File: src/rtl/alu_share_sched.sv
// alu_share_sched: round-robin front end that lets two requesters share one
// combinational ALU (add, sub, and, or, not, slt). Each request is captured,
// evaluated for one cycle, and returned on a single tagged response channel.
//
// state   | meaning
// --------+-----------------------------------------------------------
// IDLE    | ready to grant one requester and capture its operation
// EXEC    | ALU evaluates captured operands, result loads into rsp regs
// HOLD    | response presented until the consumer takes it
module alu_share_sched #(
  parameter int unsigned size = 8
) (
  input  logic            clk,
  input  logic            rst_n,
  input  logic            req0_valid,
  output logic            req0_ready,
  input  logic [2:0]      req0_op,
  input  logic [size-1:0] req0_a,
  input  logic [size-1:0] req0_b,
  input  logic            req1_valid,
  output logic            req1_ready,
  input  logic [2:0]      req1_op,
  input  logic [size-1:0] req1_a,
  input  logic [size-1:0] req1_b,
  output logic            rsp_valid,
  input  logic            rsp_ready,
  output logic            rsp_id,
  output logic [size-1:0] rsp_data,
  output logic            rsp_cout
);

  localparam logic [1:0] ST_IDLE = 2'd0;
  localparam logic [1:0] ST_EXEC = 2'd1;
  localparam logic [1:0] ST_HOLD = 2'd2;

  localparam logic [2:0] OP_ADD = 3'b000;
  localparam logic [2:0] OP_SUB = 3'b001;
  localparam logic [2:0] OP_AND = 3'b010;
  localparam logic [2:0] OP_OR  = 3'b011;
  localparam logic [2:0] OP_NOT = 3'b100;
  localparam logic [2:0] OP_SLT = 3'b101;

  localparam logic [size:0] ONE = {{size{1'b0}}, 1'b1};

  logic [1:0]      state_q, state_d;
  logic            last_grant_q;
  logic [2:0]      op_q;
  logic [size-1:0] a_q, b_q;
  logic            id_q;

  logic            rsp_valid_q;
  logic            rsp_id_q;
  logic [size-1:0] rsp_data_q;
  logic            rsp_cout_q;

  logic            grant0, grant1;
  logic            accept0, accept1;

  logic [size:0]   sum_add, sum_sub, sum_slt;
  logic [size-1:0] alu_data;
  logic            alu_cout;

  // Round-robin grant: a lone requester always wins; on a tie the one that
  // was not served last wins, so continuous traffic alternates.
  always_comb begin
    grant0  = req0_valid & (~req1_valid | last_grant_q);
    grant1  = req1_valid & (~req0_valid | ~last_grant_q);
    accept0 = req0_valid & req0_ready;
    accept1 = req1_valid & req1_ready;
  end

  assign req0_ready = (state_q == ST_IDLE) & grant0;
  assign req1_ready = (state_q == ST_IDLE) & grant1;

  // Next-state logic for the IDLE -> EXEC -> HOLD loop.
  always_comb begin
    state_d = state_q;
    case (state_q)
      ST_IDLE: if (accept0 || accept1) state_d = ST_EXEC;
      ST_EXEC: state_d = ST_HOLD;
      ST_HOLD: if (rsp_ready) state_d = ST_IDLE;
      default: state_d = ST_IDLE;
    endcase
  end

  // State register.
  always_ff @(posedge clk or negedge rst_n) begin
    if (!rst_n) state_q <= ST_IDLE;
    else        state_q <= state_d;
  end

  // Capture the granted requester's operation; last_grant resets to 1 so
  // requester 0 wins the first tie.
  always_ff @(posedge clk or negedge rst_n) begin
    if (!rst_n) begin
      op_q         <= '0;
      a_q          <= '0;
      b_q          <= '0;
      id_q         <= 1'b0;
      last_grant_q <= 1'b1;
    end else if (accept0 || accept1) begin
      op_q         <= accept1 ? req1_op : req0_op;
      a_q          <= accept1 ? req1_a  : req0_a;
      b_q          <= accept1 ? req1_b  : req0_b;
      id_q         <= accept1;
      last_grant_q <= accept1;
    end
  end

  // Shared ALU. Subtractions use a + ~b + 1 so the carry out means "no
  // borrow"; slt reports the inverted sign of b - a, so a == b yields 1.
  always_comb begin
    sum_add  = {1'b0, a_q} + {1'b0, b_q};
    sum_sub  = {1'b0, a_q} + {1'b0, ~b_q} + ONE;
    sum_slt  = {1'b0, b_q} + {1'b0, ~a_q} + ONE;
    alu_data = '0;
    alu_cout = 1'b0;
    case (op_q)
      OP_ADD: {alu_cout, alu_data} = sum_add;
      OP_SUB: {alu_cout, alu_data} = sum_sub;
      OP_AND: alu_data = a_q & b_q;
      OP_OR:  alu_data = a_q | b_q;
      OP_NOT: alu_data = ~a_q;
      OP_SLT: begin
        alu_data = (~sum_slt[size-1:0]) >> (size - 1);
        alu_cout = sum_slt[size];
      end
      default: begin
        alu_data = '0;
        alu_cout = 1'b0;
      end
    endcase
  end

  // Response registers: load in EXEC, hold through HOLD, keep data after
  // the handshake and only drop the valid flag.
  always_ff @(posedge clk or negedge rst_n) begin
    if (!rst_n) begin
      rsp_valid_q <= 1'b0;
      rsp_id_q    <= 1'b0;
      rsp_data_q  <= '0;
      rsp_cout_q  <= 1'b0;
    end else if (state_q == ST_EXEC) begin
      rsp_valid_q <= 1'b1;
      rsp_id_q    <= id_q;
      rsp_data_q  <= alu_data;
      rsp_cout_q  <= alu_cout;
    end else if (state_q == ST_HOLD && rsp_ready) begin
      rsp_valid_q <= 1'b0;
    end
  end

  assign rsp_valid = rsp_valid_q;
  assign rsp_id    = rsp_id_q;
  assign rsp_data  = rsp_data_q;
  assign rsp_cout  = rsp_cout_q;

endmodule

File: config.mk
export PLATFORM = asap7
export DESIGN_NAME = alu_share_sched
export DESIGN_NICKNAME = d
export VERILOG_FILES = /design/src/rtl/alu_share_sched.sv
export SDC_FILE = /design/constraint.sdc
export NUM_CORES = 1
export LEC_CHECK = 0
export BUFFER_PORTS_ARGS = -buffer_cell BUFx4_ASAP7_75t_R
export CORE_MARGIN = 1
export CORE_UTILIZATION = 55
export CORNER = TC
export CTS_BUF_LIST = BUFx4_ASAP7_75t_R
export DETAILED_ROUTE_END_ITERATION = 6
export GPL_ROUTABILITY_DRIVEN = 0
export PLACE_DENSITY = 0.91
export SYNTH_ARGS = -nofsm -noshare
export SYNTH_HDL_FRONTEND = slang
export SYNTH_SLANG_ARGS = --single-unit
File: constraint.sdc
# times in ps, capacitances in fF
create_clock -name clk -period 790 [get_ports clk]
set_input_delay 158 -clock clk [delete_from_list [all_inputs] [get_ports clk]]
set_output_delay 158 -clock clk [all_outputs]
set_load 2 [all_outputs]
==> results of run 1 <==
-- worst max-delay path by stage --
stage,slack [ps],endpoint,from
3_5_place_dp,230,req1_ready,req0_valid
3_3_place_gp,235,req1_ready,req0_valid
6_report,226,req1_ready,req0_valid
4_1_cts,228,req1_ready,req0_valid
2_1_floorplan,373,req1_ready,req0_valid
5_1_grt,215,req1_ready,req0_valid
-- state kept, by name, summed over array words and instances, names as in the netlist --
name / count
state_q: 2
rsp_data: 8
b_q: 8
rsp_cout: 1
last_grant_q: 1
a_q: 8
id_q: 1
rsp_valid: 1
rsp_id: 1
op_q: 3
-- layer usage --
metal	up-vias	GRT usage, %	part of all wire (%)
M7	-	0	0
M6	0	0	0
M5	0	3.020	3.5
M4	37	2.866	11
M3	221	19.53	53
M2	1720	19.54	32
M1	1212	-	-
-- metrics by stage --
stage | hold WS [ps] | total power [uW] | setup WS (ps) | instance area [um^2] | utilization, %
2_1_floorplan | 55.19 | 470.5 | 373.3 | 42.30 | -
3_3_place_gp | 56.98 | 501.6 | 234.9 | 47.87 | 66.61
3_5_place_dp | 57.36 | 508.2 | 229.8 | 47.87 | 66.61
4_1_cts | 56.78 | 539.6 | 227.6 | 48.58 | 67.60
5_1_grt | 57.89 | 560.8 | 215.0 | 48.58 | 67.60
6_report | 56.17 | 541.9 | 226.0 | 48.58 | 67.60
-- logic make-up after synthesis --
| family | count (synthesis) | synth area share, % |
|---|---|---|
| xor gates and xnor gates | 7 | 2.748 |
| AOI/OAI and AO/OA | 108 | 30.94 |
| other | 1 | 0.1071 |
| buffers and inverters | 77 | 10.78 |
| DFF | 34 | 31.55 |
| adders and majority gates | 25 | 8.601 |
| and+or+nand+nor | 69 | 15.27 |
-- cells in the mapped netlist (all sizes together), types with 7 or more instances --
cell / instances / area share, %
OA211: 24 / 6.9
XNOR2: 7 / 2.7
AO21: 17 / 3.6
NAND2: 34 / 7.3
AND3: 7 / 1.5
AO221: 7 / 2.5
BUF: 21 / 4.7
AND2: 11 / 2.4
DFFASRHQN: 34 / 32
INV: 56 / 6.0
OA21: 34 / 8.5
AOI22: 7 / 2.5
MAJ: 22 / 7.1
-- final cells by class --
class                   count  area (um^2)  share of cell area (%)
well taps                  62        1.808                   3.721
clock inverters             3       0.2041                  0.4202
tie cells                  34        1.487                   3.061
flip-flops and latches     34        12.89                   26.53
repair buffers             56        5.701                   11.73
clock buffers               5       0.5103                   1.050
multi-input cells         209        23.52                   48.41
inverters                  56        2.464                   5.072
-- power by group --
part	leakage (uW)	internal [uW]	total, uW	switching, uW
sequential	0.00617	93.6	145	50.9
clock	0.000801	12.7	31.8	19.1
combinational	0.0264	200	366	165
total	0.0333	307	542	235
==> flow_summary.ini, run 1 <==
[cells_and_area]
fin_nets = 442
fillers = 366
final_cell_mix = BUFx4 (60), INVx1 (55)
layout_commonest_cell = BUFx4
drive_gt1_share_pct = 43.58
n_antenna_cell = 0
instances_no_fill = 459
area_growth_pct = 18.92

[cts]
cts_buffers = 5
clkLatencyLatePin_ps = 57
ctsHoldBuffers = 0
cts_max_path_buffers = 2
tritoncts = done
cts_resized = 0
clkTransAtPathRegs_ps = 22
cts_sinks = 34
htree_levels = 2
root_buffer = BUFx4
postCtsSetupRepairBufs = 0

[die]
die_y_um = 10.62
core_um2 = 71.86
io_pins = 56
die_area_um2 = 112.7
die_width_um = 10.62
initial_core_util_pct = 56.85
rows = 31

[drt]
route.m4.wl_um = 90
wl_m2_um = 265
wl_m3_um = 431
drt_iter0_drc = 98
drt-pass1-iter-count = 4
antenna_left = 0
wl_per_cell_um = 1.780
wirelength_um = 817
vias = 3190
via_per_inst = 6.950
drc = 0

[global_routing]
grt_usage_pct = 9.263
grt_pass1_vias = 3002
grt_remaining_overflow = 0
grt_max_degree = 43
grt_pass1_wl_um = 1345

[yosys]
ys.flop_type = DFFASRHQNx1
seq_area_frac_synth_pct = 31.55
synth_cell_types = 35
synthCells = 321
async_reset_ff_share_pct = 100.0
syn_area_um2 = 40.85
ys_warn_count = 1
ys_ff_latch = 34
syn_area_per_cell_um2 = 0.1273

[setup_path]
critPathTopFamily = simple AND/OR/NAND/NOR gates
required_ps = 632
r2r_end = rsp_data[7]
slowest_delay_ps = 109
slowest_stage = NAND2x1
path_buf_inv = 4
cp_max_fo = 40
reg2reg_depth = 10
critPathKind = input port to primary output
r2r-start = b_q[1]
r2r_setup_slack_ps = 381
crit_cells = 6
arrival_ps = 406
worstPathCellList = BUFx4 > INVx1 > OA211x2 > NAND2x1 > INVx1 > BUFx4
cp-end-kind = primary output
crit_path_start_kind = input port

[sta]
relSlewSlack_pct = 22.46
max_freq_ghz = 1.773
skew_ps = 3.379
worstMarginPinSlew_ps = 248.1
rsz0062_at_grt = no
setup_viol = 0
hold_viol_final = 0
setup_tns_ps = 0
min_period_ps = 564.0
finalCritPeriodShare_pct = 71.39
slew_viol_final = 0

[placed_design]
port_buffers = 55
dp_cells = 451
dpl.hpwl_um = 621

[power_and_ir_drop]
p_leak_uw = 0.03333
vdd_drop_max_uv = 2311
cellPowerDensity_nw_per_um2 = 11150

[min_path]
min_path_cells = 1
min-delay-start = rsp_data[6]
min_to = rsp_data[6]
hp-class = flip-flop to flip-flop

[run]
maxCapViolations = 0

[run_status]
outcome = complete, no violations
Note: power is estimated with default switching activity, not from simulation.
==> inputs of run 2 (changes only) <==
Settings changed: ABC_AREA from default to 1, PLACE_DENSITY 0.91 to 0.9.
Clock period 790 ps to 530 ps, I/O delays scaled along.
==> run 2 against run 1 <==
  * Register-to-register slack got worse by 210 ps
  * Count of clock-buffer cells in the layout stayed put
  * Sequential share of layout area is 1.7 points lower
  * Area after synthesis up 7.7%
  * Setup slack lost 130 ps
  * Flip-flop and latch count unchanged
  * Final cell count grew 9.2%
  * Routed wire length rose by 1.2%
  * Non-clock buffer count grew 1
==> flow_summary.ini, run 2 <==
[drt]
route.m4.wl_um = 113
wirelength_um = 827
vias = 3296
drt-pass1-iter-count = 3
via_per_inst = 6.579
top_layer_used = M5
drt_iter0_drc = 57
wl_m2_um = 299
wl_per_cell_um = 1.651
wl_m3_um = 390
drc = 0
antenna_left = 0

[sta]
setup_tns_ps = 0
setup_viol = 0
relSlewSlack_pct = 54.80
min_period_ps = 437.9
worstMarginPinSlew_ps = 144.6
rsz0062_at_grt = no
max_freq_ghz = 2.283
slew_viol_final = 0
skew_ps = 3.542
hold_viol_final = 0
finalCritPeriodShare_pct = 82.63

[die]
die_y_um = 10.95
die_width_um = 10.95
rows = 32
core_um2 = 76.98
initial_core_util_pct = 57.18
io_pins = 56
die_area_um2 = 119.8

[yosys]
ys_ff_latch = 34
synth_top_area_share_pct = 29.28
synth.area.top_cells = DFFASRHQNx1 (29%), NOR2x1 (8.1%), AO21x1 (6.8%)
async_reset_ff_share_pct = 100.0
synth_cell_types = 39
ys_warn_count = 1
syn_area_per_cell_um2 = 0.1223
yosysMostFrequentCell = INVx1
seq_area_frac_synth_pct = 29.28
synthCells = 360
ys.flop_type = DFFASRHQNx1
netlist_top_cells_count = INVx1 (53), NOR2x1 (41), AO21x1 (34), DFFASRHQNx1 (34)
syn_area_um2 = 44.02
yosysTopAreaCell = DFFASRHQNx1

[cts]
cts_sinks = 34
ctsHoldBuffers = 0
tritoncts = done
cts_max_path_buffers = 2
cts_resized = 0
clkLatencyLatePin_ps = 56
clkTransAtPathRegs_ps = 24
root_buffer = BUFx4
postCtsSetupRepairBufs = 0
cts_buffers = 5
htree_levels = 2

[run_status]
outcome = complete, no violations

[min_path]
hp-class = input port to async pin

[cells_and_area]
postLayoutCoreUtil_pct = 67.56
fillers = 380
layout_commonest_cell = BUFx4
n_antenna_cell = 0
drive_gt1_share_pct = 24.03
area_growth_pct = 18.15
final_cell_mix = BUFx4 (60), INVx1 (53), NOR2x1 (41)
fin_nets = 482

[setup_path]
cp_max_fo = 22
required_ps = 424
cp-end-kind = primary output
arrival_ps = 332
crit_path_start_kind = flip-flop
critPathKind = flip-flop to primary output

[placed_design]
dpl.hpwl_um = 690.3
port_buffers = 55

[global_routing]
grt_remaining_overflow = 0
grt_pass1_vias = 3142
grt_max_degree = 35
grt_pass1_wl_um = 1404
grt_usage_pct = 8.851

[run]
maxCapViolations = 0
## run 2: cell types whose count changed after synthesis, moves of 9 or more
cell and delta:
AO21x1 +17, AO22x1 +18, AOI21x1 +22, MAJx2 -17
NAND2x1 -9, NOR2x1 +38, OA211x2 -20, OA21x2 -31
OAI21x1 +12, OR3x1 +20
## run 2: kinds of logic (layout without fill, tap and decap cells)
kind of cell    after synthesis  in the layout  share of synthesized area, %
other cells                   1             34                       0.09937
fa+ha+maj                     7              7                         2.584
xor+xnor                     12             12                         4.439
compound gates              112            112                         29.02
buf+inv                      78            122                         10.14
flops                        34             34                         29.28
simple gates                116            116                         24.45
## run 2: final cells by class
class | count | area (um^2) | area share (%)
Tap cell | 64 | 1.866 | 3.588
Sequential cell | 34 | 12.89 | 24.78
Clock inverter | 3 | 0.2479 | 0.4766
Timing Repair Buffer | 57 | 5.788 | 11.13
Clock buffer | 5 | 0.5103 | 0.9812
Inverter | 57 | 2.595 | 4.990
Tie cell | 34 | 1.487 | 2.860
Multi-Input combinational cell | 247 | 26.62 | 51.19
## run 2: path summary, 6_finish.rpt
check,depth (start not counted),slack (ps),startpoint,endpoint
min in group clk,1,58,rsp_valid,rsp_valid
setup reg to reg,6,167,state_q[1],a_q[6]
hold / removal,1,56,rst_n,rsp_data[5]
hold reg to reg,1,58,rsp_valid,rsp_valid
setup / recovery,5,92,state_q[1],req1_ready
max in group asynchronous,1,416,rst_n,last_grant_q
## run 2: through the flow
step                      hold WS, ps  cells  area [um^2]  setup slack (ps)
after detailed placement        58.22    493        51.25             159.4
after global placement          57.22    493        51.25             162.4
after global routing            58.14    501        52.01             78.65
after CTS                       57.55    501        52.01             94.72
final                           55.58    501        52.01             92.05
after floorplan                 55.27    393        45.46             206.2
## run 2: per-layer routing
layer | track usage [%] | up-vias
M5 | 2.553 | 0
M7 | 0 | -
M2 | 20.07 | 1768
M4 | 3.556 | 19
M1 | - | 1298
M3 | 17.15 | 211
M6 | 0 | 0
## run 2: worst max-delay path, stage by stage, from the launching register on
cell         delay, ps
DFFASRHQNx1         72
AND2x2              29
INVx1               61
NOR2x1              30
BUFx3               41
BUFx4               39
Power of run 2 is not shown: default switching activity piles up to over one toggle a cycle in this logic, so the estimate is an artifact.
==> inputs of run 3 (changes only) <==
Clock period 530 ps to 430 ps, I/O delays scaled along.
==> run 3 against run 2 <==
  * Register-to-register slack lost 80 ps
  * Flip-flop and latch count stayed put
  * Sequential share of layout area fell by 0.083 points
  * Final cell count up 0.40%
  * Final area increased by 0.34%
  * Clock skew about the same
  * Setup slack got worse by 20 ps
  * Count of clock-buffer cells in the layout unchanged
  * Global-route usage about the same
  * Largest cell class unchanged
==> flow_summary.ini, run 3 (synthesis results as in run 2) <==
[run_status]
outcome = complete, no violations

[setup_path]
cp_max_fo = 22
required_ps = 344
cp-end-kind = primary output
arrival_ps = 272
r2r-start = a_q[0]
critPathKind = flip-flop to primary output
crit_path_start_kind = flip-flop
crit_start = state_q[1]

[cts]
htree_levels = 2
tritoncts = done
postCtsSetupRepairBufs = 0
cts_max_path_buffers = 2
clkLatencyLatePin_ps = 56
ctsHoldBuffers = 0
cts_sinks = 34
cts_buffers = 5
clkTransAtPathRegs_ps = 24
root_buffer = BUFx4
cts_resized = 0

[die]
core_um2 = 76.98
initial_core_util_pct = 57.18
die_y_um = 10.95
io_pins = 56
die_area_um2 = 119.8
rows = 32
die_width_um = 10.95

[sta]
hold_viol_final = 0
slew_viol_final = 0
min_period_ps = 357.7
finalCritPeriodShare_pct = 83.18
setup_tns_ps = 0
relSlewSlack_pct = 54.58
rsz0062_at_grt = no
skew_ps = 3.545
worstMarginPinSlew_ps = 145.3
setup_viol = 0
hold_slack_ps = 39.47
max_freq_ghz = 2.796

[drt]
drt-pass1-iter-count = 4
wl_per_cell_um = 1.662
vias = 3301
wirelength_um = 836
via_per_inst = 6.563
drt_iter0_drc = 73
antenna_left = 0
drc = 0

[global_routing]
grt_usage_pct = 8.889
grt_pass1_vias = 3119
grt_pass1_wl_um = 1430
grt_max_degree = 35
grt_remaining_overflow = 0

[cells_and_area]
layout_commonest_cell = BUFx4
drive_gt1_share_pct = 24.37
fin_nets = 484
area_growth_pct = 18.55
final_cell_mix = BUFx4 (60), INVx1 (53), NOR2x1 (41)
n_antenna_cell = 0
fillers = 421

[run]
maxCapViolations = 0

[min_path]
hp-class = input port to async pin

[placed_design]
dpl.hpwl_um = 685
port_buffers = 55
-- run 3: through the flow --
stage	util (%)	setup slack [ps]	instances	instance area [um^2]
2_1_floorplan	-	106.2	393	45.46
3_3_place_gp	66.80	98.74	495	51.42
3_5_place_dp	66.80	91.33	495	51.42
4_1_cts	67.78	73.09	503	52.18
5_1_grt	67.78	63.40	503	52.18
6_report	67.78	72.32	503	52.18
-- run 3: final timing paths --
path                           endpoint  slack [ps]  depth (start not counted)
max reg2reg                 rsp_data[5]          87                         10
min in group clk              rsp_valid          44                          2
max                          req0_ready          72                          3
min reg2reg                 rsp_data[3]          58                          1
max in group asynchronous  last_grant_q         343                          1
min                         rsp_data[7]          39                          1
-- run 3: worst max-delay path, stage by stage (launching register included) --
cell,delay [ps]
DFFASRHQNx1,74
AND2x2,32
OA211x2,64
BUFx4,46
-- run 3: layout make-up --
class | count | area, um^2 | share of cell area [%]
tap | 64 | 1.866 | 3.576
tie | 34 | 1.487 | 2.850
multi-input combinational | 247 | 26.62 | 51.02
timing repair buffer | 59 | 5.963 | 11.43
inverter | 57 | 2.595 | 4.973
clock inverter | 3 | 0.2479 | 0.4750
clock buffer | 5 | 0.5103 | 0.9779
sequential | 34 | 12.89 | 24.70
-- run 3: layer usage --
metal,vias to the layer above,track usage (%),wire length [um]
M1,1302,-,-
M2,1782,20.99,308
M3,199,17.38,403
M4,18,2.858,106
M5,0,2.139,17
M6,0,0,0
M7,-,0,0
Power of run 3 is left out for the same reason.
